The PDK used here is ASAP7 with modified .lib files: the timing, capacitance and power values were changed, while the .lef, .gds and wire RC files are unchanged. All results below are for the modified .lib, and differ from what the original PDK gives.

### config.mk
export PLATFORM = asap7
export DESIGN_NAME = key_led_mode_ctrl_flat
export DESIGN_NICKNAME = d
export VERILOG_FILES = /design/src/rtl/key_led_mode_ctrl_if.sv /design/src/rtl/key_led_mode_ctrl.sv /design/src/flat_wrapper.sv
export SDC_FILE = /design/constraint.sdc
export NUM_CORES = 1
export LEC_CHECK = 0
export ABC_AREA = 1
export BUFFER_PORTS_ARGS = -buffer_cell BUFx2_ASAP7_75t_R
export CORE_ASPECT_RATIO = 0.7
export CORE_MARGIN = 2
export CORE_UTILIZATION = 45
export CORNER = TC
export DETAILED_ROUTE_END_ITERATION = 16
export PLACE_DENSITY = 0.75
export SLEW_MARGIN = 10
export SYNTH_ARGS = -nofsm -noshare
export SYNTH_HDL_FRONTEND = slang
export SYNTH_SLANG_ARGS = --single-unit
export TC_NLDM_LIB_FILES = /design/modified/asap7sc7p5t_AO_RVT_TT_nldm_211120.lib /design/modified/asap7sc7p5t_INVBUF_RVT_TT_nldm_220122.lib /design/modified/asap7sc7p5t_OA_RVT_TT_nldm_211120.lib /design/modified/asap7sc7p5t_SIMPLE_RVT_TT_nldm_211120.lib /design/modified/asap7sc7p5t_SEQ_RVT_TT_nldm_220123.lib
export TNS_END_PERCENT = 20
### constraint.sdc
# times in ps, capacitances in fF
create_clock -name sys_clock -period 396 [get_ports sys_clock]
set_clock_uncertainty 15 [all_clocks]
set_input_delay 19.8 -clock sys_clock [delete_from_list [all_inputs] [get_ports sys_clock]]
set_output_delay 19.8 -clock sys_clock [all_outputs]
set_load 3 [all_outputs]
### src/rtl/key_led_mode_ctrl_if.sv
// Key/LED pin bundle between the board pins and the mode controller.
// The master side drives the raw key; the slave side (the controller) drives the LED and status.
interface key_led_mode_ctrl_if;
    logic       key_in;    // raw key, 0 = pressed, asynchronous to the system clock
    logic       led_out;   // LED drive, 1 = on
    logic [1:0] mode;      // 00 OFF, 01 ON, 10 BLINK
    logic       key_flag;  // one-cycle pulse per qualified press

    modport master (
        output key_in,
        input  led_out,
        input  mode,
        input  key_flag
    );

    modport slave (
        input  key_in,
        output led_out,
        output mode,
        output key_flag
    );
endinterface

### src/rtl/key_led_mode_ctrl.sv
// Key-to-LED mode controller.
// Synchronises and debounces an active-low key. Each qualified press steps the mode FSM
// OFF -> ON -> BLINK -> OFF. The LED is off in OFF, on in ON, and toggles every CNT_BLINK
// cycles in BLINK. All outputs are registered.
module key_led_mode_ctrl #(
    parameter int CNT_DEBOUNCE = 1_000_000,  // consecutive low cycles that qualify a press (min 2)
    parameter int CNT_BLINK    = 25_000_000  // cycles per LED half-period in BLINK (min 2)
) (
    input  logic                 sys_clock,
    input  logic                 sys_reset_n,
    key_led_mode_ctrl_if.slave   bus
);

    localparam int DEB_W = $clog2(CNT_DEBOUNCE + 1);
    localparam int BLK_W = $clog2(CNT_BLINK);

    localparam logic [DEB_W-1:0] DEB_MAX  = DEB_W'(CNT_DEBOUNCE);
    localparam logic [DEB_W-1:0] DEB_FIRE = DEB_W'(CNT_DEBOUNCE - 1);
    localparam logic [BLK_W-1:0] BLK_MAX  = BLK_W'(CNT_BLINK - 1);

    typedef enum logic [1:0] {
        MODE_OFF     = 2'b00,
        MODE_ON      = 2'b01,
        MODE_BLINK   = 2'b10,
        MODE_ILLEGAL = 2'b11
    } mode_e;

    // Synchroniser and debounce state
    logic             r_sync1;
    logic             r_sync2;
    logic [DEB_W-1:0] r_deb_cnt;
    logic             r_key_flag;
    logic             w_key_s;

    // FSM and LED state
    mode_e            r_mode;
    mode_e            w_mode_next;
    logic             r_led;
    logic             w_led_next;
    logic [BLK_W-1:0] r_blk_cnt;
    logic [BLK_W-1:0] w_blk_next;

    assign w_key_s = r_sync2;

    // Two-flop synchroniser; resets to the released level so a held key must requalify after reset.
    // NOTE: sequential state uses non-blocking assignments so every flop samples pre-edge values.
    always_ff @(posedge sys_clock or negedge sys_reset_n) begin
        if (!sys_reset_n) begin
            r_sync1 <= 1'b1;
            r_sync2 <= 1'b1;
        end else begin
            r_sync1 <= bus.key_in;
            r_sync2 <= r_sync1;
        end
    end

    // Debounce: count consecutive low samples, saturate, and pulse once on reaching the threshold.
    always_ff @(posedge sys_clock or negedge sys_reset_n) begin
        if (!sys_reset_n) begin
            r_deb_cnt  <= '0;
            r_key_flag <= 1'b0;
        end else begin
            if (w_key_s) begin
                r_deb_cnt <= '0;
            end else if (r_deb_cnt != DEB_MAX) begin
                r_deb_cnt <= r_deb_cnt + DEB_W'(1);
            end
            r_key_flag <= !w_key_s && (r_deb_cnt == DEB_FIRE);
        end
    end

    // FSM state register.
    always_ff @(posedge sys_clock or negedge sys_reset_n) begin
        if (!sys_reset_n) begin
            r_mode <= MODE_OFF;
        end else begin
            r_mode <= w_mode_next;
        end
    end

    // FSM next-state: each qualified press advances the mode; the unused encoding recovers to OFF.
    // NOTE: a default assignment at the top of every combinational block prevents latch inference.
    always_comb begin
        w_mode_next = r_mode;
        unique case (r_mode)
            MODE_OFF:     if (r_key_flag) w_mode_next = MODE_ON;
            MODE_ON:      if (r_key_flag) w_mode_next = MODE_BLINK;
            MODE_BLINK:   if (r_key_flag) w_mode_next = MODE_OFF;
            MODE_ILLEGAL: w_mode_next = MODE_OFF;
            default:      w_mode_next = MODE_OFF;
        endcase
    end

    // FSM outputs: next LED level and blink count. A press in BLINK beats a simultaneous wrap.
    always_comb begin
        w_led_next = 1'b0;
        w_blk_next = '0;
        unique case (r_mode)
            MODE_OFF: begin
                w_led_next = r_key_flag;
            end
            MODE_ON: begin
                w_led_next = 1'b1;
            end
            MODE_BLINK: begin
                if (r_key_flag) begin
                    w_led_next = 1'b0;
                end else if (r_blk_cnt == BLK_MAX) begin
                    w_led_next = !r_led;
                end else begin
                    w_led_next = r_led;
                    w_blk_next = r_blk_cnt + BLK_W'(1);
                end
            end
            default: begin
                w_led_next = 1'b0;
            end
        endcase
    end

    // Registered LED drive and blink counter.
    always_ff @(posedge sys_clock or negedge sys_reset_n) begin
        if (!sys_reset_n) begin
            r_led     <= 1'b0;
            r_blk_cnt <= '0;
        end else begin
            r_led     <= w_led_next;
            r_blk_cnt <= w_blk_next;
        end
    end

    assign bus.led_out  = r_led;
    assign bus.mode     = r_mode;
    assign bus.key_flag = r_key_flag;

endmodule

### src/flat_wrapper.sv
// flat-port wrapper written by rule: the top's interface ports become plain ports
module key_led_mode_ctrl_flat 
#(
    parameter int CNT_DEBOUNCE = 1_000_000,                                                        
    parameter int CNT_BLINK    = 25_000_000                                                
)
  (sys_clock, sys_reset_n, bus_key_in, bus_led_out, bus_mode, bus_key_flag);
  key_led_mode_ctrl_if bus_i ();
  input  logic sys_clock;
  input  logic sys_reset_n;
  input wire logic [$bits(bus_i.key_in)-1:0] bus_key_in;
  output wire logic [$bits(bus_i.led_out)-1:0] bus_led_out;
  output wire logic [$bits(bus_i.mode)-1:0] bus_mode;
  output wire logic [$bits(bus_i.key_flag)-1:0] bus_key_flag;
  assign bus_i.key_in = bus_key_in;
  assign bus_led_out = bus_i.led_out;
  assign bus_mode = bus_i.mode;
  assign bus_key_flag = bus_i.key_flag;
  key_led_mode_ctrl #(.CNT_DEBOUNCE(CNT_DEBOUNCE), .CNT_BLINK(CNT_BLINK)) u_core (.sys_clock(sys_clock), .sys_reset_n(sys_reset_n), .bus(bus_i));
endmodule
### asap7_excerpts/config.mk
# Some lines of asap7/config.mk
# The design's config.mk overrides what is set with ?=.
export DONT_USE_CELLS          = *x1p*_ASAP7* *xp*_ASAP7*
export DONT_USE_CELLS          += SDF* ICG*
export PLACE_DENSITY ?= 0.60
export MIN_ROUTING_LAYER       ?= M2
export MIN_CLK_ROUTING_LAYER   ?= M4
export MAX_ROUTING_LAYER       ?= M7
### asap7_excerpts/tech.lef
# Some lines of asap7/lef/asap7_tech_1x_201209.lef
LAYER M2
  TYPE ROUTING ;
  DIRECTION HORIZONTAL ;
  WIDTH 0.018 ;
  PITCH 0.045 0.036 ;
END M2
LAYER M3
  TYPE ROUTING ;
  DIRECTION VERTICAL ;
  PITCH 0.036 ;
  WIDTH 0.018 ;
END M3
LAYER M4
  TYPE ROUTING ;
  DIRECTION HORIZONTAL ;
  PITCH 0.048 ;
  WIDTH 0.024 ;
END M4
LAYER M5
  TYPE ROUTING ;
  DIRECTION VERTICAL ;
  PITCH 0.048 ;
  WIDTH 0.024 ;
END M5
LAYER M6
  TYPE ROUTING ;
  DIRECTION HORIZONTAL ;
  PITCH 0.064 ;
  WIDTH 0.032 ;
END M6
LAYER M7
  TYPE ROUTING ;
  DIRECTION VERTICAL ;
  PITCH 0.064 ;
  WIDTH 0.032 ;
  TYPE ROUTING ;
  DIRECTION VERTICAL ;
END M7
# Some lines of asap7/lef/asap7sc7p5t_28_R_1x_220121a.lef
SITE asap7sc7p5t
  CLASS CORE ;
  SIZE 0.054 BY 0.270 ;
END asap7sc7p5t
### asap7_excerpts/setRC.tcl
# Some lines of asap7/setRC.tcl
# Resistance in kohm and capacitance in fF, per um of wire. Final timing uses extracted values instead.
set_layer_rc -layer M2 -resistance 4.62311E-02 -capacitance 1.84542E-01
set_layer_rc -layer M3 -resistance 3.63251E-02 -capacitance 1.53955E-01
set_layer_rc -layer M4 -resistance 2.03083E-02 -capacitance 1.89434E-01
set_layer_rc -layer M5 -resistance 1.93005E-02 -capacitance 1.71593E-01
set_layer_rc -layer M6 -resistance 1.18619E-02 -capacitance 1.76146E-01
set_layer_rc -layer M7 -resistance 1.25311E-02 -capacitance 1.47030E-01
set_wire_rc -signal -resistance 3.23151E-02 -capacitance 1.73323E-01
set_wire_rc -clock -resistance 5.13971E-02 -capacitance 1.44549E-01
### asap7_excerpts/modified/cells.lib
/* Modified .lib (not the original ASAP7 values) */
/* An excerpt, not the whole library; the values are the modified ones that the flow read. It holds,
   for a selection of cell families, the type with the most total area after synthesis (run 1). It
   also covers part of the worst setup path after layout (run 1). Delay tables are given for some
   arcs of that path, cut to the rows and columns near its slews and loads. Where several tables fit
   an arc's edges, the slowest sets its delay; tables that set no delay on this path are left out.
   Further tables are examples, with their first few index points only. All files have the units and
   conditions of the first. Everything else is left out. */
/* /design/modified/asap7sc7p5t_AO_RVT_TT_nldm_211120.lib (modified) */
library (asap7sc7p5t_AO_RVT_TT_nldm_211120) {
  delay_model : table_lookup;
  capacitive_load_unit (1,ff);
  leakage_power_unit : "1pW";
  time_unit : "1ps";
  voltage_unit : "1V";
  nom_voltage : 0.7;
  lu_table_template (delay_template_7x7_x1) {
    variable_1 : input_net_transition;
    variable_2 : total_output_net_capacitance;
  }
  cell (AOI21x1_ASAP7_75t_R) {
    area : 0.11664;
    leakage_power () {
      value : 81.2538;
    }
    pin (Y) {
      direction : output;
      function : "(!A1 * !B) + (!A2 * !B)";
      timing () {
        related_pin : "A1";
        timing_sense : negative_unate;
        timing_type : combinational;
        cell_rise (delay_template_7x7_x1) {
          index_1 ("5, 10");
          index_2 ("0.36, 0.72");
          values ( \
            "4.85215, 5.75957", \
            "5.59279, 6.49159" \
          );
        }
      }
    }
    pin (A1) {
      direction : input;
      capacitance : 0.945642;
    }
    pin (A2) {
      direction : input;
      capacitance : 0.818796;
    }
    pin (B) {
      direction : input;
      capacitance : 0.964215;
    }
  }
}
/* /design/modified/asap7sc7p5t_INVBUF_RVT_TT_nldm_220122.lib (modified) */
library (asap7sc7p5t_INVBUF_RVT_TT_nldm_211120) {
  lu_table_template (delay_template_7x7_x1) {
    variable_1 : input_net_transition;
    variable_2 : total_output_net_capacitance;
  }
  cell (BUFx6f_ASAP7_75t_R) {
    area : 0.1458;
    leakage_power () {
      value : 462.477;
    }
    pin (Y) {
      direction : output;
      function : "A";
      timing () {
        related_pin : "A";
        timing_sense : positive_unate;
        timing_type : combinational;
        cell_rise (delay_template_7x7_x1) {
          index_1 ("5, 10, 20");
          index_2 ("2.88, 5.76, 11.52");
          values ( \
            "13.6607, 15.9127, 19.8675", \
            "15.2705, 17.5179, 21.4783", \
            "18.3447, 20.5829, 24.527" \
          );
        }
      }
    }
    pin (A) {
      direction : input;
      capacitance : 0.805923;
    }
  }
  cell (INVx1_ASAP7_75t_R) {
    area : 0.04374;
    leakage_power () {
      value : 35.2996;
    }
    pin (Y) {
      direction : output;
      function : "!A";
      timing () {
        related_pin : "A";
        timing_sense : negative_unate;
        timing_type : combinational;
        cell_rise (delay_template_7x7_x1) {
          index_1 ("5, 10, 20");
          index_2 ("0.72, 1.44");
          values ( \
            "4.3515, 6.19999", \
            "5.4806, 7.31802", \
            "7.30372, 9.61922" \
          );
        }
      }
    }
    pin (A) {
      direction : input;
      capacitance : 0.42775;
    }
  }
}
/* /design/modified/asap7sc7p5t_OA_RVT_TT_nldm_211120.lib (modified) */
library (asap7sc7p5t_OA_RVT_TT_nldm_211120) {
  lu_table_template (delay_template_7x7_x1) {
    variable_1 : input_net_transition;
    variable_2 : total_output_net_capacitance;
  }
  cell (OA21x2_ASAP7_75t_R) {
    area : 0.10206;
    leakage_power () {
      value : 151.149;
    }
    pin (Y) {
      direction : output;
      function : "(A1 * B) + (A2 * B)";
      timing () {
        related_pin : "A1";
        timing_sense : positive_unate;
        timing_type : combinational;
        cell_rise (delay_template_7x7_x1) {
          index_1 ("5, 10, 20");
          index_2 ("1.44, 2.88");
          values ( \
            "19.7728, 23.2299", \
            "21.1985, 24.6533", \
            "24.3016, 27.704" \
          );
        }
      }
    }
    pin (A1) {
      direction : input;
      capacitance : 0.377185;
    }
    pin (A2) {
      direction : input;
      capacitance : 0.397726;
    }
    pin (B) {
      direction : input;
      capacitance : 0.389405;
    }
  }
}
/* /design/modified/asap7sc7p5t_SIMPLE_RVT_TT_nldm_211120.lib (modified) */
library (asap7sc7p5t_SIMPLE_RVT_TT_nldm_211120) {
  lu_table_template (delay_template_7x7_x1) {
    variable_1 : input_net_transition;
    variable_2 : total_output_net_capacitance;
  }
  power_lut_template (power_template_7x7_x1) {
    variable_1 : input_transition_time;
    variable_2 : total_output_net_capacitance;
  }
  cell (AND2x2_ASAP7_75t_R) {
    area : 0.08748;
    leakage_power () {
      value : 173.752;
    }
    pin (Y) {
      direction : output;
      function : "(A * B)";
    }
    pin (A) {
      direction : input;
      capacitance : 0.391494;
    }
    pin (B) {
      direction : input;
      capacitance : 0.426321;
    }
  }
  cell (AND2x4_ASAP7_75t_R) {
    area : 0.1458;
    pin (Y) {
      direction : output;
      function : "(A * B)";
      timing () {
        related_pin : "B";
        timing_sense : positive_unate;
        timing_type : combinational;
        cell_rise (delay_template_7x7_x1) {
          index_1 ("5, 10, 20");
          index_2 ("2.88, 5.76");
          values ( \
            "13.8199, 16.4785", \
            "14.9324, 17.5817", \
            "17.2991, 19.9417" \
          );
        }
      }
    }
    pin (A) {
      direction : input;
      capacitance : 0.828484;
    }
    pin (B) {
      direction : input;
      capacitance : 0.798998;
    }
  }
  cell (NAND2x1_ASAP7_75t_R) {
    area : 0.08748;
    leakage_power () {
      value : 83.9367;
    }
    pin (Y) {
      direction : output;
      function : "(!A) + (!B)";
      internal_power () {
        related_pin : "B";
        rise_power (power_template_7x7_x1) {
          index_1 ("5, 10, 20");
          index_2 ("0.72, 1.44");
          values ( \
            "0.12991, 0.135077", \
            "0.124799, 0.128848", \
            "0.119743, 0.122824" \
          );
        }
      }
    }
    pin (A) {
      direction : input;
      capacitance : 0.693128;
    }
    pin (B) {
      direction : input;
      capacitance : 0.693232;
    }
  }
  cell (NAND2x2_ASAP7_75t_R) {
    area : 0.1458;
    pin (Y) {
      direction : output;
      function : "(!A) + (!B)";
      timing () {
        related_pin : "B";
        timing_sense : negative_unate;
        timing_type : combinational;
        cell_fall (delay_template_7x7_x1) {
          index_1 ("10, 20, 40");
          index_2 ("2.88, 5.76");
          values ( \
            "7.74721, 10.8648", \
            "9.8232, 13.2321", \
            "12.6291, 17.2701" \
          );
        }
      }
    }
    pin (A) {
      direction : input;
      capacitance : 1.34543;
    }
    pin (B) {
      direction : input;
      capacitance : 1.42766;
    }
  }
  cell (NOR2x1_ASAP7_75t_R) {
    area : 0.08748;
    leakage_power () {
      value : 63.1884;
    }
    pin (Y) {
      direction : output;
      function : "(!A * !B)";
      timing () {
        related_pin : "A";
        timing_sense : negative_unate;
        timing_type : combinational;
        cell_rise (delay_template_7x7_x1) {
          index_1 ("5, 10, 20");
          index_2 ("2.88, 5.76");
          values ( \
            "13.8769, 22.5219", \
            "15.1015, 23.7626", \
            "17.257, 25.9398" \
          );
        }
      }
      internal_power () {
        related_pin : "B";
        rise_power (power_template_7x7_x1) {
          index_1 ("5, 10");
          index_2 ("0.72, 1.44");
          values ( \
            "0.184746, 0.188366", \
            "0.178889, 0.18446" \
          );
        }
      }
    }
    pin (A) {
      direction : input;
      capacitance : 0.991346;
    }
    pin (B) {
      direction : input;
      capacitance : 1.00701;
    }
  }
  cell (OR3x1_ASAP7_75t_R) {
    area : 0.08748;
    leakage_power () {
      value : 71.1263;
    }
    pin (Y) {
      direction : output;
      function : "(A) + (B) + (C)";
      timing () {
        related_pin : "A";
        timing_sense : positive_unate;
        timing_type : combinational;
        cell_rise (delay_template_7x7_x1) {
          index_1 ("5, 10, 20");
          index_2 ("0.72, 1.44, 2.88");
          values ( \
            "13.4377, 16.5286, 22.4025", \
            "15.1302, 18.2152, 24.0984", \
            "18.034, 21.1265, 27.0161" \
          );
        }
      }
    }
    pin (A) {
      direction : input;
      capacitance : 0.449547;
    }
    pin (B) {
      direction : input;
      capacitance : 0.420327;
    }
    pin (C) {
      direction : input;
      capacitance : 0.420544;
    }
  }
  cell (TIEHIx1_ASAP7_75t_R) {
    area : 0.04374;
    leakage_power () {
      value : 0.587478;
    }
    pin (H) {
      direction : output;
      function : "1";
    }
  }
  cell (XNOR2x2_ASAP7_75t_R) {
    area : 0.16038;
    leakage_power () {
      value : 229.441;
    }
    pin (Y) {
      direction : output;
      function : "(A * B) + (!A * !B)";
    }
    pin (A) {
      direction : input;
      capacitance : 0.778124;
    }
    pin (B) {
      direction : input;
      capacitance : 0.752278;
    }
  }
  cell (XOR2x2_ASAP7_75t_R) {
    area : 0.16038;
    pin (Y) {
      direction : output;
      function : "(A * !B) + (!A * B)";
      timing () {
        related_pin : "A";
        timing_sense : negative_unate;
        timing_type : combinational;
        when : "B";
        cell_rise (delay_template_7x7_x1) {
          index_1 ("5, 10, 20");
          index_2 ("1.44, 2.88, 5.76");
          values ( \
            "31.5231, 35.2585, 41.6462", \
            "33.1221, 36.8509, 43.242", \
            "36.313, 40.002, 46.3821" \
          );
        }
      }
    }
    pin (A) {
      direction : input;
      capacitance : 0.73667;
    }
    pin (B) {
      direction : input;
      capacitance : 0.777625;
    }
  }
}
/* /design/modified/asap7sc7p5t_SEQ_RVT_TT_nldm_220123.lib (modified) */
library (asap7sc7p5t_SEQ_RVT_TT_nldm_220123) {
  lu_table_template (delay_template_7x7) {
    variable_1 : input_net_transition;
    variable_2 : total_output_net_capacitance;
  }
  power_lut_template (passive_power_template_7x1) {
    variable_1 : input_transition_time;
  }
  cell (DFFASRHQNx1_ASAP7_75t_R) {
    area : 0.37908;
    leakage_power () {
      value : 317.411;
    }
    pin (QN) {
      direction : output;
      function : "IQN";
      timing () {
        related_pin : "CLK";
        timing_sense : non_unate;
        timing_type : rising_edge;
        cell_fall (delay_template_7x7) {
          index_1 ("20, 40");
          index_2 ("2.88, 5.76, 11.52");
          values ( \
            "41.9376, 49.7279, 62.2682", \
            "45.2249, 53.0175, 65.5667" \
          );
        }
      }
    }
    pin (CLK) {
      direction : input;
      capacitance : 0.393464;
      internal_power () {
        when : "(!D * !RESETN * !SETN * !QN)";
        rise_power (passive_power_template_7x1) {
          index_1 ("5, 10, 20");
          values ( \
            "0.234972, 0.232415, 0.228121" \
          );
        }
      }
    }
    pin (D) {
      direction : input;
      capacitance : 0.477427;
    }
    pin (RESETN) {
      direction : input;
      capacitance : 0.628821;
    }
    pin (SETN) {
      direction : input;
      capacitance : 0.917532;
    }
    ff (IQN,IQNN) {
      clear : "!SETN";
      clocked_on : "CLK";
      next_state : "!D";
      preset : "!RESETN";
    }
  }
}
The following results are with the modified .lib, not the original.
Word level (Yosys, flattened, before mapping)
Index checks and enable logic that the tools add are counted.

Flip-flop bits (word level): 51. Bits in latches: 0. RAM bits: 0. Bits in read-only memories: 0. Input bits: 3. Output and inout bits: 4. Memories: 0.

Add/sub/neg operators: 2. Multiply operators: 0. Divide/modulo/power cells: 0. $lt $le $gt $ge: 0. Eq/ne operators: 10. Shifts and indexed selects: 0. Multiplexer cells: 12. Bitwise logic cells: 0. Reduce and logical (&&, ||, !) cells: 6.

Operators with widths (count): two-way mux 25 bit (3); two-way mux 20 bit (2); adder 25 x 1 -> 25 bit (second input constant) (1); == test 25 bit (second input constant) (1); adder 20 x 1 -> 20 bit (second input constant) (1); == test 20 bit (second input constant) (1); != test 20 bit (second input constant) (1); case mux 2 bit (4 select lines) (1); two-way mux 2 bit (3); != test 2 x 1 -> 1 bit (second input constant) (3); == test 2 bit (second input constant) (2); != test 3 x 1 -> 1 bit (second input constant) (1); case mux 1 bit (3 select lines) (1); AND reduction 3 bit (1); == test 2 x 1 -> 1 bit (second input constant) (1); zero test 1 bit (2); zero test 2 bit (1); two-way mux 1 bit (2); nonzero test 2 bit (1); logical AND 1 bit (1).

Longest topological paths before layout
Gate-level depths: netlist (run 1).

Word-level depth: 4. Mapped depth: 9.

Worst setup path after synthesis (run 1)
No wires, ideal clock.

Kind: register to register. Start point: reg u_core.r_blk_cnt[0]. End point: reg u_core.r_blk_cnt[9]. Setup time: 10.6 ps. Data arrival time: 139.7 ps. Required time: 370.4 ps. Setup slack: 230.7 ps. Stages on the path, launching flop included: 7. Period minus slack after synthesis: 165.3 ps. Cell sequence: DFFASRHQNx1 > NOR2x2 > NAND2x1 > NOR2x1 > NAND2x2 > XOR2x2 > AND2x4.

Word-level cells in the longest chain between the ends: 4.

RTL lines: from (decl) (line key_led_mode_ctrl.sv:40) `logic [BLK_W-1:0] r_blk_cnt;`; from (signal assigned) (line key_led_mode_ctrl.sv:128) `r_blk_cnt <= w_blk_next;`; adder 25 x 1 -> 25 bit / == test 25 bit (equally long branches) (line key_led_mode_ctrl.sv:112, key_led_mode_ctrl.sv:108); two-way mux 25 bit (*) (line key_led_mode_ctrl.sv:108) `end else if (r_blk_cnt == BLK_MAX) begin`; two-way mux 25 bit (*) (line key_led_mode_ctrl.sv:106) `if (r_key_flag) begin`; two-way mux 25 bit (*) (line key_led_mode_ctrl.sv:98) `unique case (r_mode)`; named net u_core.w_blk_next[9] (line key_led_mode_ctrl.sv:41) `logic [BLK_W-1:0] w_blk_next;`.

The timed path passes the listed nets; every way through them passes the cells marked *. A chain may end at the register's enable or synchronous reset.

Final worst setup path (run 1)
Ends and elaborated chain as after synthesis.

The excerpt's cells in the synthesized netlist (run 1)
Cells by type: DFFASRHQNx1 (count 51, total area 19.333 µm²); NOR2x1 (count 46, total area 4.024 µm²); NAND2x1 (count 34, total area 2.974 µm²); AOI21x1 (count 25, total area 2.916 µm²); INVx1 (count 62, total area 2.712 µm²); AND2x2 (count 18, total area 1.575 µm²); BUFx6f (count 7, total area 1.021 µm²); NAND2x2 (count 3, total area 0.437 µm²); XNOR2x2 (count 2, total area 0.321 µm²); XOR2x2 (count 2, total area 0.321 µm²); OA21x2 (count 3, total area 0.306 µm²); OR3x1 (count 2, total area 0.175 µm²); AND2x4 (count 1, total area 0.146 µm²); TIEHIx1 (count 1, total area 0.044 µm²); other types (16) (count 97, total area 12.583 µm²); all cells (count 354, total area 48.887 µm²).

Cell delays on the worst setup path of the routed design (run 1)
Loads are pin plus wire capacitance. Wire resistance can move a delay away from a plain table lookup.

Kind: register to register. Launch clock arrival: 52.3 ps.

Arcs: DFFASRHQNx1 (pins CLK -> QN, edge in and out rise -> fall, wire delay to the input 0.0 ps, slew at the input 24.5 ps, output load 3.43 fF, arc delay 44.0 ps, arrival at the output 96.3 ps); NOR2x2 (pins B -> Y, edge in and out fall -> rise, wire delay to the input 0.4 ps, slew at the input 24.9 ps, output load 5.81 fF, arc delay 17.8 ps, arrival at the output 114.5 ps); NAND2x1 (pins B -> Y, edge in and out rise -> fall, wire delay to the input 0.3 ps, slew at the input 25.2 ps, output load 2.02 fF, arc delay 11.9 ps, arrival at the output 126.7 ps); NOR2x1 (pins A -> Y, edge in and out fall -> rise, wire delay to the input 0.2 ps, slew at the input 14.6 ps, output load 3.84 fF, arc delay 18.8 ps, arrival at the output 145.7 ps); NAND2x2 (pins B -> Y, edge in and out rise -> fall, wire delay to the input 0.2 ps, slew at the input 29.8 ps, output load 3.71 fF, arc delay 12.3 ps, arrival at the output 158.2 ps); XOR2x2 (pins A -> Y, edge in and out fall -> rise, wire delay to the input 0.1 ps, slew at the input 14.9 ps, output load 0.86 fF, arc delay 33.2 ps, arrival at the output 191.5 ps); AND2x4 (pins B -> Y, edge in and out rise -> rise, wire delay to the input 0.0 ps, slew at the input 10.2 ps, output load 0.57 fF, arc delay 12.8 ps, arrival at the output 204.4 ps).

Data arrival time: 204.4 ps. Required time: 423.1 ps. Setup slack: 218.7 ps.

The following results are with the modified .lib, not the original.
==> results of run 1 <==
[stage by stage]
stage,power (mW),hold slack [ps]
after floorplan,0.0842,-10.7
after global placement,0.0874,13.7
after detailed placement,0.0875,13.6
after CTS,0.183,1.48
after global routing,0.189,3.12
final,0.182,-3.78
[flip-flops by register name, indices dropped and copies added (netlist names)]
| signal | cells |
|---|---|
| u_core.bus.key_flag | 1 |
| u_core.bus.led_out | 1 |
| u_core.bus.mode | 2 |
| u_core.r_blk_cnt | 25 |
| u_core.r_deb_cnt | 20 |
| u_core.r_sync1 | 1 |
| u_core.r_sync2 | 1 |
[worst reg2reg max path, stage by stage (launching register included)]
cell,delay [ps]
DFFASRHQNx1,44
NOR2x2,18
NAND2x1,12
NOR2x1,19
NAND2x2,13
XOR2x2,33
AND2x4,13
[power by group]
part           total, mW  switching, mW  internal [mW]
logic            0.00972        0.00784        0.00186
registers         0.0758        0.00108         0.0747
clock network     0.0963         0.0456         0.0507
[worst min-delay path by stage]
stage | from | endpoint | depth (start not counted)
global route | sys_reset_n | u_core.r_deb_cnt[12] | 1
detailed placement | bus_key_in | u_core.r_sync1 | 1
CTS | bus_key_in | u_core.r_sync1 | 4
floorplan | sys_reset_n | u_core.r_sync1 | 0
global placement | u_core.r_sync1 | u_core.r_sync2 | 1
finish | sys_reset_n | u_core.r_deb_cnt[12] | 1
[routing by layer]
metal | global-route usage (%) | vias up
M1 | - | 1160
M2 | 11.7 | 1613
M3 | 8.48 | 111
M4 | 1.50 | 12
M5 | 0.775 | 0
M6 | 0 | 0
M7 | 0 | -
[logic make-up after synthesis]
group	Yosys count	share of synthesized area, %
simple gates	158	33.9
xor+xnor	4	1.31
compound gates	59	15.1
buf+inv	81	10.1
flops	51	39.5
other cells	1	0.0895
[cell usage in the layout (no fill, tap or decap)]
cell         synthesis  routed
AOI21x1             25      25
BUFx4                0       5
AND4x1               8       8
NOR2x1              46      46
DFFASRHQNx1         51      51
NAND2x2              3       3
INVx1               62      62
NOR2x2               6       6
OR3x1                2       2
NOR3x1               6       6
XNOR2x2              2       2
NAND3x2              3       3
NAND2x1             34      34
AO21x1              16      16
AND2x4               1       1
AND3x1              17      17
TIEHIx1              1      51
BUFx24               0       2
INVx2                4       4
INVx4                1       1
AOI211x1             9       9
INVx5                0       1
OR2x4                1       1
XOR2x2               2       2
OA21x2               3       3
AO31x2               4       4
OAI21x1              2       2
BUFx2                4      10
AND2x2              18      18
NAND3x1             13      13
[area by class of cell]
class                      instances  area, µm²  share of cell area, %
multi-input combinational        221       24.6                   46.2
inverter                          67       3.03                   5.70
tap                               62       1.81                   3.40
sequential                        51       19.3                   36.4
timing repair buffer              10      0.729                   1.37
tie                               51       2.23                   4.20
clock inverter                     1      0.102                  0.192
clock buffer                       7       1.39                   2.60
[what timing repair did]
action                                 CTS  global route
hold buffers                             3             1
resized for setup                        0             0
endpoints found under the hold margin    1             1
==> metrics.md, run 1 <==
| Metric | Value |
|---|---|
| Status | `complete, but fails checks` |
| Failing checks | `negative hold slack` |
| CTS Root Cell | `BUFx4` |
| Hold Vio Cnt, Final | `9` |
| First-pass GRT wire length | `1280 µm` |
| Core area | `104 µm²` |
| Die area | `209 µm²` |
| FP Rows | `31` |
| Htree depth | `2` |
| Final worst path period need | `177 ps` |
| Synth top area cells | `DFFASRHQNx1, NOR2x1, NAND2x1, AOI21x1, INVx1` |
| Number of buffers added for setup after CTS | `0` |
| Max_slew headroom | `40.7%` |
| Share of cells above drive strength 1 | `16.2%` |
| CTS clock-pin slew for the worst setup and hold paths | `26 ps` |
| Pleak | `30.8 nW` |
| Antenna Nets Post-Route | `0` |
| Seq cells post-synth | `51` |
| Final Max Slew Viols | `0` |
| Highest Clock Rate | `5640 MHz` |
| Post-synth ARST share | `100%` |
| WHS | `-3.78 ps` |
| IO buf count | `6` |
| # IOs | `7` |
| Setup TNS | `0 ps` |
| Finished Core Util | `51.4%` |
| Post-Place Worst Slack | `223 ps` |
| Crit path capture type | `register` |
| Clock tree buffer depth | `2` |
| Max-cap viol count | `0` |
| Placed insts | `458` |
| Post-route cell area | `53.2 µm²` |
| Yosys cell types | `30` |
| Final Cycle Share | `44.8%` |
| Critical setup path kind | `register to register` |
| Worst Setup EP | `u_core.r_blk_cnt[9]` |
| GRT overflow | `0` |
| Syn avg cell area | `0.138 µm²` |
| Final worst slack | `219 ps` |
| Skew-Pair Late Insertion Delay | `53 ps` |
| Post-synth top area cell | `DFFASRHQNx1` |
| Ant diodes | `0` |
| Via count | `2,896` |
| WL final | `751 µm` |
| Drt via density | `6.16` |
| M4 wire len | `55 µm` |
| Area Growth Syn to Fin | `8.77%` |
| Placed cell area | `51.4 µm²` |
| Most common cell in the netlist | `INVx1` |
| RSZ-0062 raised after global routing | `no` |
| Worst endpoint data arrival time | `204 ps` |
| Pre-Repair DR Iteration Count | `2` |
| Post-synth top area share | `39.5%` |
| CP required | `423 ps` |
| Synth Instances | `354` |
| Crit path launch | `u_core.r_blk_cnt[0]` |
| Wire length on M2 | `328 µm` |
| CP top delay family | `simple AND/OR/NAND/NOR gates` |
| Worst Reg2Reg Path Length in Cells | `6` |
| Mapped cell area | `48.9 µm²` |
| TritonCTS buffer count | `5` |
| Starting Density | `47.2%` |
| Non-filler instance count after layout | `470` |
| Synth Warn # | `1` |
| Least-Margin Pin Slew | `190 ps` |
| Crit-path max cell delay | `44 ps` |
| Mean routed wirelength per cell | `1.60 µm` |
| DRC | `0` |
| Placer Congestion | `0.527` |
| Max layer used | `M5` |
| DR WL M3 | `356 µm` |
| Final HPWL DP | `571 µm` |
| Sequential area share after synthesis | `39.5%` |
| Reg2Reg Setup Slack | `219 ps` |
| Largest net degree at the start of global routing | `52` |
| Starting DRT DRC Count | `51` |
| Die H | `12.7 µm` |
| Die width | `16.5 µm` |
| CP Buf/Inv Count | `0` |
| Top cells by count, synth | `INVx1, DFFASRHQNx1, NOR2x1` |
| Startpoint types | `register` |
| Peak VDD IR | `1.30 mV` |
| CP max-delay cell | `DFFASRHQNx1` |
| CP cell instances | `NOR2x2, NAND2x1, NOR2x1, NAND2x2, XOR2x2, AND2x4` |
| R2r endpoint | `u_core.r_blk_cnt[9]` |
| CP Depth | `6` |
| Overall Global Routing Usage | `4.60%` |
| Final setup vio count | `0` |
| CTS tree | `built` |
| Reg2reg start | `u_core.r_blk_cnt[0]` |
| Clock sinks | `51` |
| Main synth FF type | `DFFASRHQNx1` |
| Number of global-route vias before repair | `2,667` |
| Power Density | `3420 nW/µm²` |
| Worst-path maximum fanout | `5` |
| Hold Path Class | `input pin to asynchronous set/reset pin` |
| Final net count | `410` |
| Fillers | `522` |
No activity file was read; power rests on OpenSTA's default activity.
==> run 2, diff against run 1 <==
==> constraint.sdc (replaced) <==
# times in ps, capacitances in fF
create_clock -name sys_clock -period 175 [get_ports sys_clock]
set_clock_uncertainty 15 [all_clocks]
set_input_delay 8.75 -clock sys_clock [delete_from_list [all_inputs] [get_ports sys_clock]]
set_output_delay 8.75 -clock sys_clock [all_outputs]
set_load 3 [all_outputs]
The following results are with the modified .lib, not the original.
==> metrics.md, run 2 (synthesis gave the netlist of run 1 again) <==
| Metric | Value |
|---|---|
| Status | `completed (was complete, but fails checks)` |
| CP max-delay cell | `DFFASRHQNx1 (unchanged)` |
| CP Buf/Inv Count | `0 (unchanged)` |
| Area Growth Syn to Fin | `10.4% (was 8.77%)` |
| Max_slew headroom | `75.5% (was 40.7%)` |
| CP top delay family | `simple AND/OR/NAND/NOR gates (unchanged)` |
| CP cell instances | `NOR2x2, NAND2x1, NOR2x2, NAND2x2, XOR2x2, AND2x4 (was NOR2x2, NAND2x1, NOR2x1, NAND2x2, XOR2x2, AND2x4)` |
| Final Cycle Share | `96.2% (was 44.8%)` |
| Final Power | `0.338 mW (was 0.182 mW)` |
| Final worst path period need | `168 ps (was 177 ps)` |
| Hold Path Class | `input pin to asynchronous set/reset pin (unchanged)` |
| TritonCTS buffer count | `5 (unchanged)` |
| Peak VDD IR | `2.51 mV (was 1.30 mV)` |
| WL final | `778 µm (was 751 µm)` |
| Most common cell on crit path | `NOR2x2` |
| Mean routed wirelength per cell | `1.61 µm (was 1.60 µm)` |
| Largest net degree at the start of global routing | `21 (was 52)` |
| Crit path capture type | `register (unchanged)` |
| Most common cell after layout, fill and taps aside | `INVx1 (unchanged)` |
| Placed cell area | `52.4 µm² (was 51.4 µm²)` |
| M4 wire len | `54 µm (was 55 µm)` |
| Core area | `104 µm² (unchanged)` |
| Placed insts | `465 (was 458)` |
| CP required | `204 ps (was 423 ps)` |
| Clock sinks | `51 (unchanged)` |
| Die area | `209 µm² (unchanged)` |
| Die width | `16.5 µm (unchanged)` |
| DR WL M3 | `365 µm (was 356 µm)` |
| Startpoint types | `register (unchanged)` |
| Critical setup path kind | `register to register (unchanged)` |
| Max reg flops | `25 (unchanged)` |
| Most frequent cells in the layout | `INVx1, DFFASRHQNx1, TIEHIx1, NOR2x1, NAND2x1 (unchanged)` |
| Via count | `2,973 (was 2,896)` |
| CTS tree | `built (unchanged)` |
| Setup TNS | `0 ps (unchanged)` |
| Placer Congestion | `0.582 (was 0.527)` |
| Pre-Repair DR Iteration Count | `4 (was 2)` |
| CTS clock-pin slew for the worst setup and hold paths | `23 ps (was 26 ps)` |
| Crit-path max cell delay | `43 ps (was 44 ps)` |
| Post-route cell area | `54.0 µm² (was 53.2 µm²)` |
| First-pass GRT wire length | `1320 µm (was 1280 µm)` |
| Share of cells above drive strength 1 | `19.0% (was 16.2%)` |
| DRC | `0 (unchanged)` |
| Final Max Slew Viols | `0 (unchanged)` |
| Wire length on M2 | `349 µm (was 328 µm)` |
| GRT overflow | `0 (unchanged)` |
| CTS Root Cell | `BUFx4 (unchanged)` |
| Highest Clock Rate | `5940 MHz (was 5640 MHz)` |
| Starting Density | `47.2% (unchanged)` |
| Antenna Nets Post-Route | `0 (unchanged)` |
| Max layer used | `M5 (unchanged)` |
| Number of global-route vias before repair | `2,791 (was 2,667)` |
| Power Density | `6270 nW/µm² (was 3420 nW/µm²)` |
| Overall Global Routing Usage | `4.76% (was 4.60%)` |
| Skew-Pair Late Insertion Delay | `52 ps (was 53 ps)` |
| Non-filler instance count after layout | `482 (was 470)` |
| Most flop-heavy register | `u_core.r_blk_cnt (unchanged)` |
| # IOs | `7 (unchanged)` |
| Least-Margin Pin Slew | `78.5 ps (was 190 ps)` |
| Starting DRT DRC Count | `66 (was 51)` |
| Final HPWL DP | `590 µm (was 571 µm)` |
| Ant diodes | `0 (unchanged)` |
| Worst-path maximum fanout | `5 (unchanged)` |
| IO buf count | `6 (unchanged)` |
| Drt via density | `6.17 (was 6.16)` |
| FP Rows | `31 (unchanged)` |
| Pleak | `32.8 nW (was 30.8 nW)` |
| Worst endpoint data arrival time | `197 ps (was 204 ps)` |
| Final net count | `422 (was 410)` |
| Clock tree buffer depth | `2 (unchanged)` |
| Htree depth | `2 (unchanged)` |
| WHS | `5.57 ps (was -3.78 ps)` |
| Die H | `12.7 µm (unchanged)` |
| Hold Vio Cnt, Final | `0 (was 9)` |
| Final setup vio count | `0 (unchanged)` |
| Max-cap viol count | `0 (unchanged)` |
-- run 2: cell count changes in the layout (fill, tap and decap cells not counted), sizes merged --
cell / previous run / this run
BUF: 17 / 29
-- run 2: path summary, 6_finish.rpt --
| kind | from | to | slack [ps] | depth (start not counted) |
|---|---|---|---|---|
| worst min register to register | u_core.r_sync1 | u_core.r_sync2 | 13 | 1 |
| worst max-delay path | u_core.r_blk_cnt[0] | u_core.r_blk_cnt[9] | 7 | 6 |
| worst max register to register | u_core.r_blk_cnt[0] | u_core.r_blk_cnt[9] | 7 | 6 |
| max in group asynchronous | sys_reset_n | u_core.r_sync1 | 95 | 5 |
| min in group sys_clock | bus_key_in | u_core.r_sync1 | 7 | 5 |
| worst min-delay path | sys_reset_n | u_core.r_blk_cnt[1] | 6 | 5 |
-- run 2: worst register-to-register path, delay by kind of cell, from the launching register on --
family                    cells  stage delay [ps]
xor gates and xnor gates      1               33
DFF                           1               43
and+or+nand+nor               5               70
-- run 2: metrics by stage --
step | util (%) | worst slack (ps)
finish | 52.1 | 6.64
global route | 52.1 | -0.954
floorplan | - | 9.71
detailed placement | 50.6 | 3.22
CTS | 51.9 | 0.135
global placement | 50.6 | 5.45
-- run 2: final cells by class --
cell class	count	area [µm²]
clock inverter	1	0.0729
sequential	51	19.3
multi-input combinational	221	24.6
inverter	67	3.05
tie	51	2.23
clock buffer	7	0.685
tap	62	1.81
fill	544	49.5
timing repair buffer	22	2.19
-- run 2: per-layer routing --
metal | GRT usage, % | up-vias
M1 | - | 1184
M2 | 11.9 | 1668
M3 | 8.98 | 104
M4 | 1.50 | 17
M5 | 0.872 | 0
M6 | 0 | 0
M7 | 0 | -
-- run 2: what timing repair did --
action / 4_1_cts / 5_1_grt
setup buffers: 0 / 1
endpoints found under the setup margin: 0 / 5
gates resized for setup: 0 / 2
hold buffers: 8 / 0
endpoints found under the hold margin: 52 / 0
-- run 2: report_power, final --
group / switching [mW] / total (mW) / internal (mW)
clock network: 0.0934 / 0.141 / 0.0479
logic: 0.0195 / 0.0262 / 0.00670
registers: 0.00178 / 0.171 / 0.169
==> run 3, diff against run 2 <==
--- a/config.mk
+++ b/config.mk
@@ -13,6 +13,7 @@
 export CORNER = TC
 export DETAILED_ROUTE_END_ITERATION = 16
 export PLACE_DENSITY = 0.75
+export SETUP_SLACK_MARGIN = 15.0
 export SLEW_MARGIN = 10
 export SYNTH_ARGS = -nofsm -noshare
 export SYNTH_HDL_FRONTEND = slang
The following results are with the modified .lib, not the original.
==> metrics.md, run 3 (synthesis gave the netlist of run 1 again) <==
| Metric | Value |
|---|---|
| Status | `completed (unchanged)` |
| Number of global-route vias before repair | `2,865 (was 2,791)` |
| M4 wire len | `87 µm (was 54 µm)` |
| Drt via density | `6.40 (was 6.17)` |
| Startpoint types | `register (unchanged)` |
| Antenna Nets Post-Route | `0 (unchanged)` |
| Share of cells above drive strength 1 | `24.4% (was 19.0%)` |
| Largest net degree at the start of global routing | `29 (was 21)` |
| CP required | `201 ps (was 204 ps)` |
| Starting Density | `47.2% (unchanged)` |
| WL final | `829 µm (was 778 µm)` |
| Area Growth Syn to Fin | `15.7% (was 10.4%)` |
| IO buf count | `6 (unchanged)` |
| Setup TNS | `0 ps (unchanged)` |
| DRC | `0 (unchanged)` |
| Most common cell after layout, fill and taps aside | `INVx1 (unchanged)` |
| CTS tree | `built (unchanged)` |
| Max_slew headroom | `75.1% (was 75.5%)` |
| Max reg flops | `25 (unchanged)` |
| CP cell instances | `NOR2x2, NAND2x2, NOR2x2, NAND2x2, XOR2x2, AND2x4 (was NOR2x2, NAND2x1, NOR2x2, NAND2x2, XOR2x2, AND2x4)` |
| Final net count | `434 (was 422)` |
| Hold depth | `5` |
| Die H | `12.7 µm (unchanged)` |
| Non-filler instance count after layout | `493 (was 482)` |
| Worst-path maximum fanout | `4 (was 5)` |
| Wire length on M2 | `370 µm (was 349 µm)` |
| Placer Congestion | `0.548 (was 0.582)` |
| Highest Clock Rate | `6100 MHz (was 5940 MHz)` |
| CTS Root Cell | `BUFx4 (unchanged)` |
| DR WL M3 | `357 µm (was 365 µm)` |
| CP max-delay cell | `DFFASRHQNx1 (unchanged)` |
| Power Density | `6020 nW/µm² (was 6270 nW/µm²)` |
| Final worst slack | `10.9 ps (was 6.64 ps)` |
| Via count | `3,154 (was 2,973)` |
| Peak VDD IR | `2.83 mV (was 2.51 mV)` |
| Placed cell area | `52.7 µm² (was 52.4 µm²)` |
| Final setup vio count | `0 (unchanged)` |
| Final HPWL DP | `599 µm (was 590 µm)` |
| RSZ-0062 raised after global routing | `yes` |
| Critical setup path kind | `register to register (unchanged)` |
| Placed insts | `466 (was 465)` |
| # IOs | `7 (unchanged)` |
| Least-Margin Pin Slew | `79.7 ps (was 78.5 ps)` |
| GRT overflow | `0 (unchanged)` |
| Most frequent cells in the layout | `INVx1, DFFASRHQNx1, TIEHIx1, NOR2x1, NAND2x1 (unchanged)` |
| Pre-Repair DR Iteration Count | `2 (was 4)` |
| Finished Core Util | `54.7% (was 52.1%)` |
| Ant diodes | `0 (unchanged)` |
| Final Max Slew Viols | `0 (unchanged)` |
| Hold Vio Cnt, Final | `0 (unchanged)` |
| Max-cap viol count | `0 (unchanged)` |
| Post-route cell area | `56.6 µm² (was 54.0 µm²)` |
| Overall Global Routing Usage | `5.00% (was 4.76%)` |
| WHS | `7.52 ps (was 5.57 ps)` |
| Clock tree buffer depth | `2 (unchanged)` |
| Worst Reg2Reg Path Length in Cells | `6 (unchanged)` |
| Starting DRT DRC Count | `52 (was 66)` |
| Htree depth | `2 (unchanged)` |
| CTS clock-pin slew for the worst setup and hold paths | `24 ps (was 23 ps)` |
| TritonCTS buffer count | `5 (unchanged)` |
| Clock sinks | `51 (unchanged)` |
| Worst endpoint data arrival time | `191 ps (was 197 ps)` |
| Die width | `16.5 µm (unchanged)` |
| Core area | `104 µm² (unchanged)` |
| Hold Path Class | `input pin to register (was input pin to asynchronous set/reset pin)` |
| CP top delay family | `simple AND/OR/NAND/NOR gates (unchanged)` |
| CP Depth | `6 (unchanged)` |
| CP Buf/Inv Count | `0 (unchanged)` |
| FP Rows | `31 (unchanged)` |
| Final worst path period need | `164 ps (was 168 ps)` |
| Final Power | `0.340 mW (was 0.338 mW)` |
| Crit path capture type | `register (unchanged)` |
| First-pass GRT wire length | `1370 µm (was 1320 µm)` |
| Die area | `209 µm² (unchanged)` |
| Post-Place Worst Slack | `6.87 ps (was 3.22 ps)` |
| Most flop-heavy register | `u_core.r_blk_cnt (unchanged)` |
| Skew-Pair Late Insertion Delay | `52 ps (about the same)` |
| Pleak | `38.4 nW (was 32.8 nW)` |
| Final Cycle Share | `93.8% (was 96.2%)` |
| Crit-path max cell delay | `43 ps (about the same)` |
| Mean routed wirelength per cell | `1.68 µm (was 1.61 µm)` |
## run 3: cell types whose count changed in the layout (fill, tap and decap cells not counted), sizes merged
cell	change
AO31	+1
BUF	+10
## run 3: metal layers
layer / track usage [%] / vias up / share of wire (%)
M1: - / 1210 / -
M7: 0 / - / 0
M3: 8.55 / 166 / 43
M5: 0.910 / 0 / 1.4
M2: 13.6 / 1769 / 45
M4: 1.53 / 9 / 10
M6: 0 / 0 / 0
## run 3: final timing paths
check                                       endpoint                start  slack (ps)
min in group asynchronous       u_core.r_blk_cnt[23]          sys_reset_n          12
worst min-delay path                  u_core.r_sync1           bus_key_in           8
max in group asynchronous             u_core.r_sync1          sys_reset_n          82
worst max-delay path             u_core.r_blk_cnt[9]  u_core.r_blk_cnt[0]          11
worst max register to register   u_core.r_blk_cnt[9]  u_core.r_blk_cnt[0]          11
worst min register to register        u_core.r_sync2       u_core.r_sync1           9
## run 3: layout make-up
type / instances / area (µm²)
Multi-Input combinational cell: 222 / 25.7
Timing Repair Buffer: 33 / 3.72
Inverter: 67 / 3.06
Sequential cell: 51 / 19.3
Tap cell: 62 / 1.81
Fill cell: 513 / 46.9
Clock buffer: 6 / 0.656
Tie cell: 51 / 2.23
Clock inverter: 1 / 0.0729
## run 3: tightest hold or removal path: stages
cell	delay [ps]
BUFx2	14
BUFx2	15
BUFx2	15
BUFx2	15
BUFx2	16
## run 3: timing repair
action | 4_1_cts | 5_1_grt
hold buffers | 9 | 0
pin swaps | 9 | 11
setup buffers | 6 | 4
cloned | 1 | 0
setup endpoints to repair | 27 | 31
resized for setup | 5 | 10
hold endpoints to repair | 52 | 0
## run 3: power by group
part | switching [mW] | leakage, nW | internal [mW]
logic | 0.0196 | 29.4 | 0.00697
clock network | 0.0955 | 0.959 | 0.0471
registers | 0.00199 | 7.99 | 0.169
total | 0.117 | 38.4 | 0.223
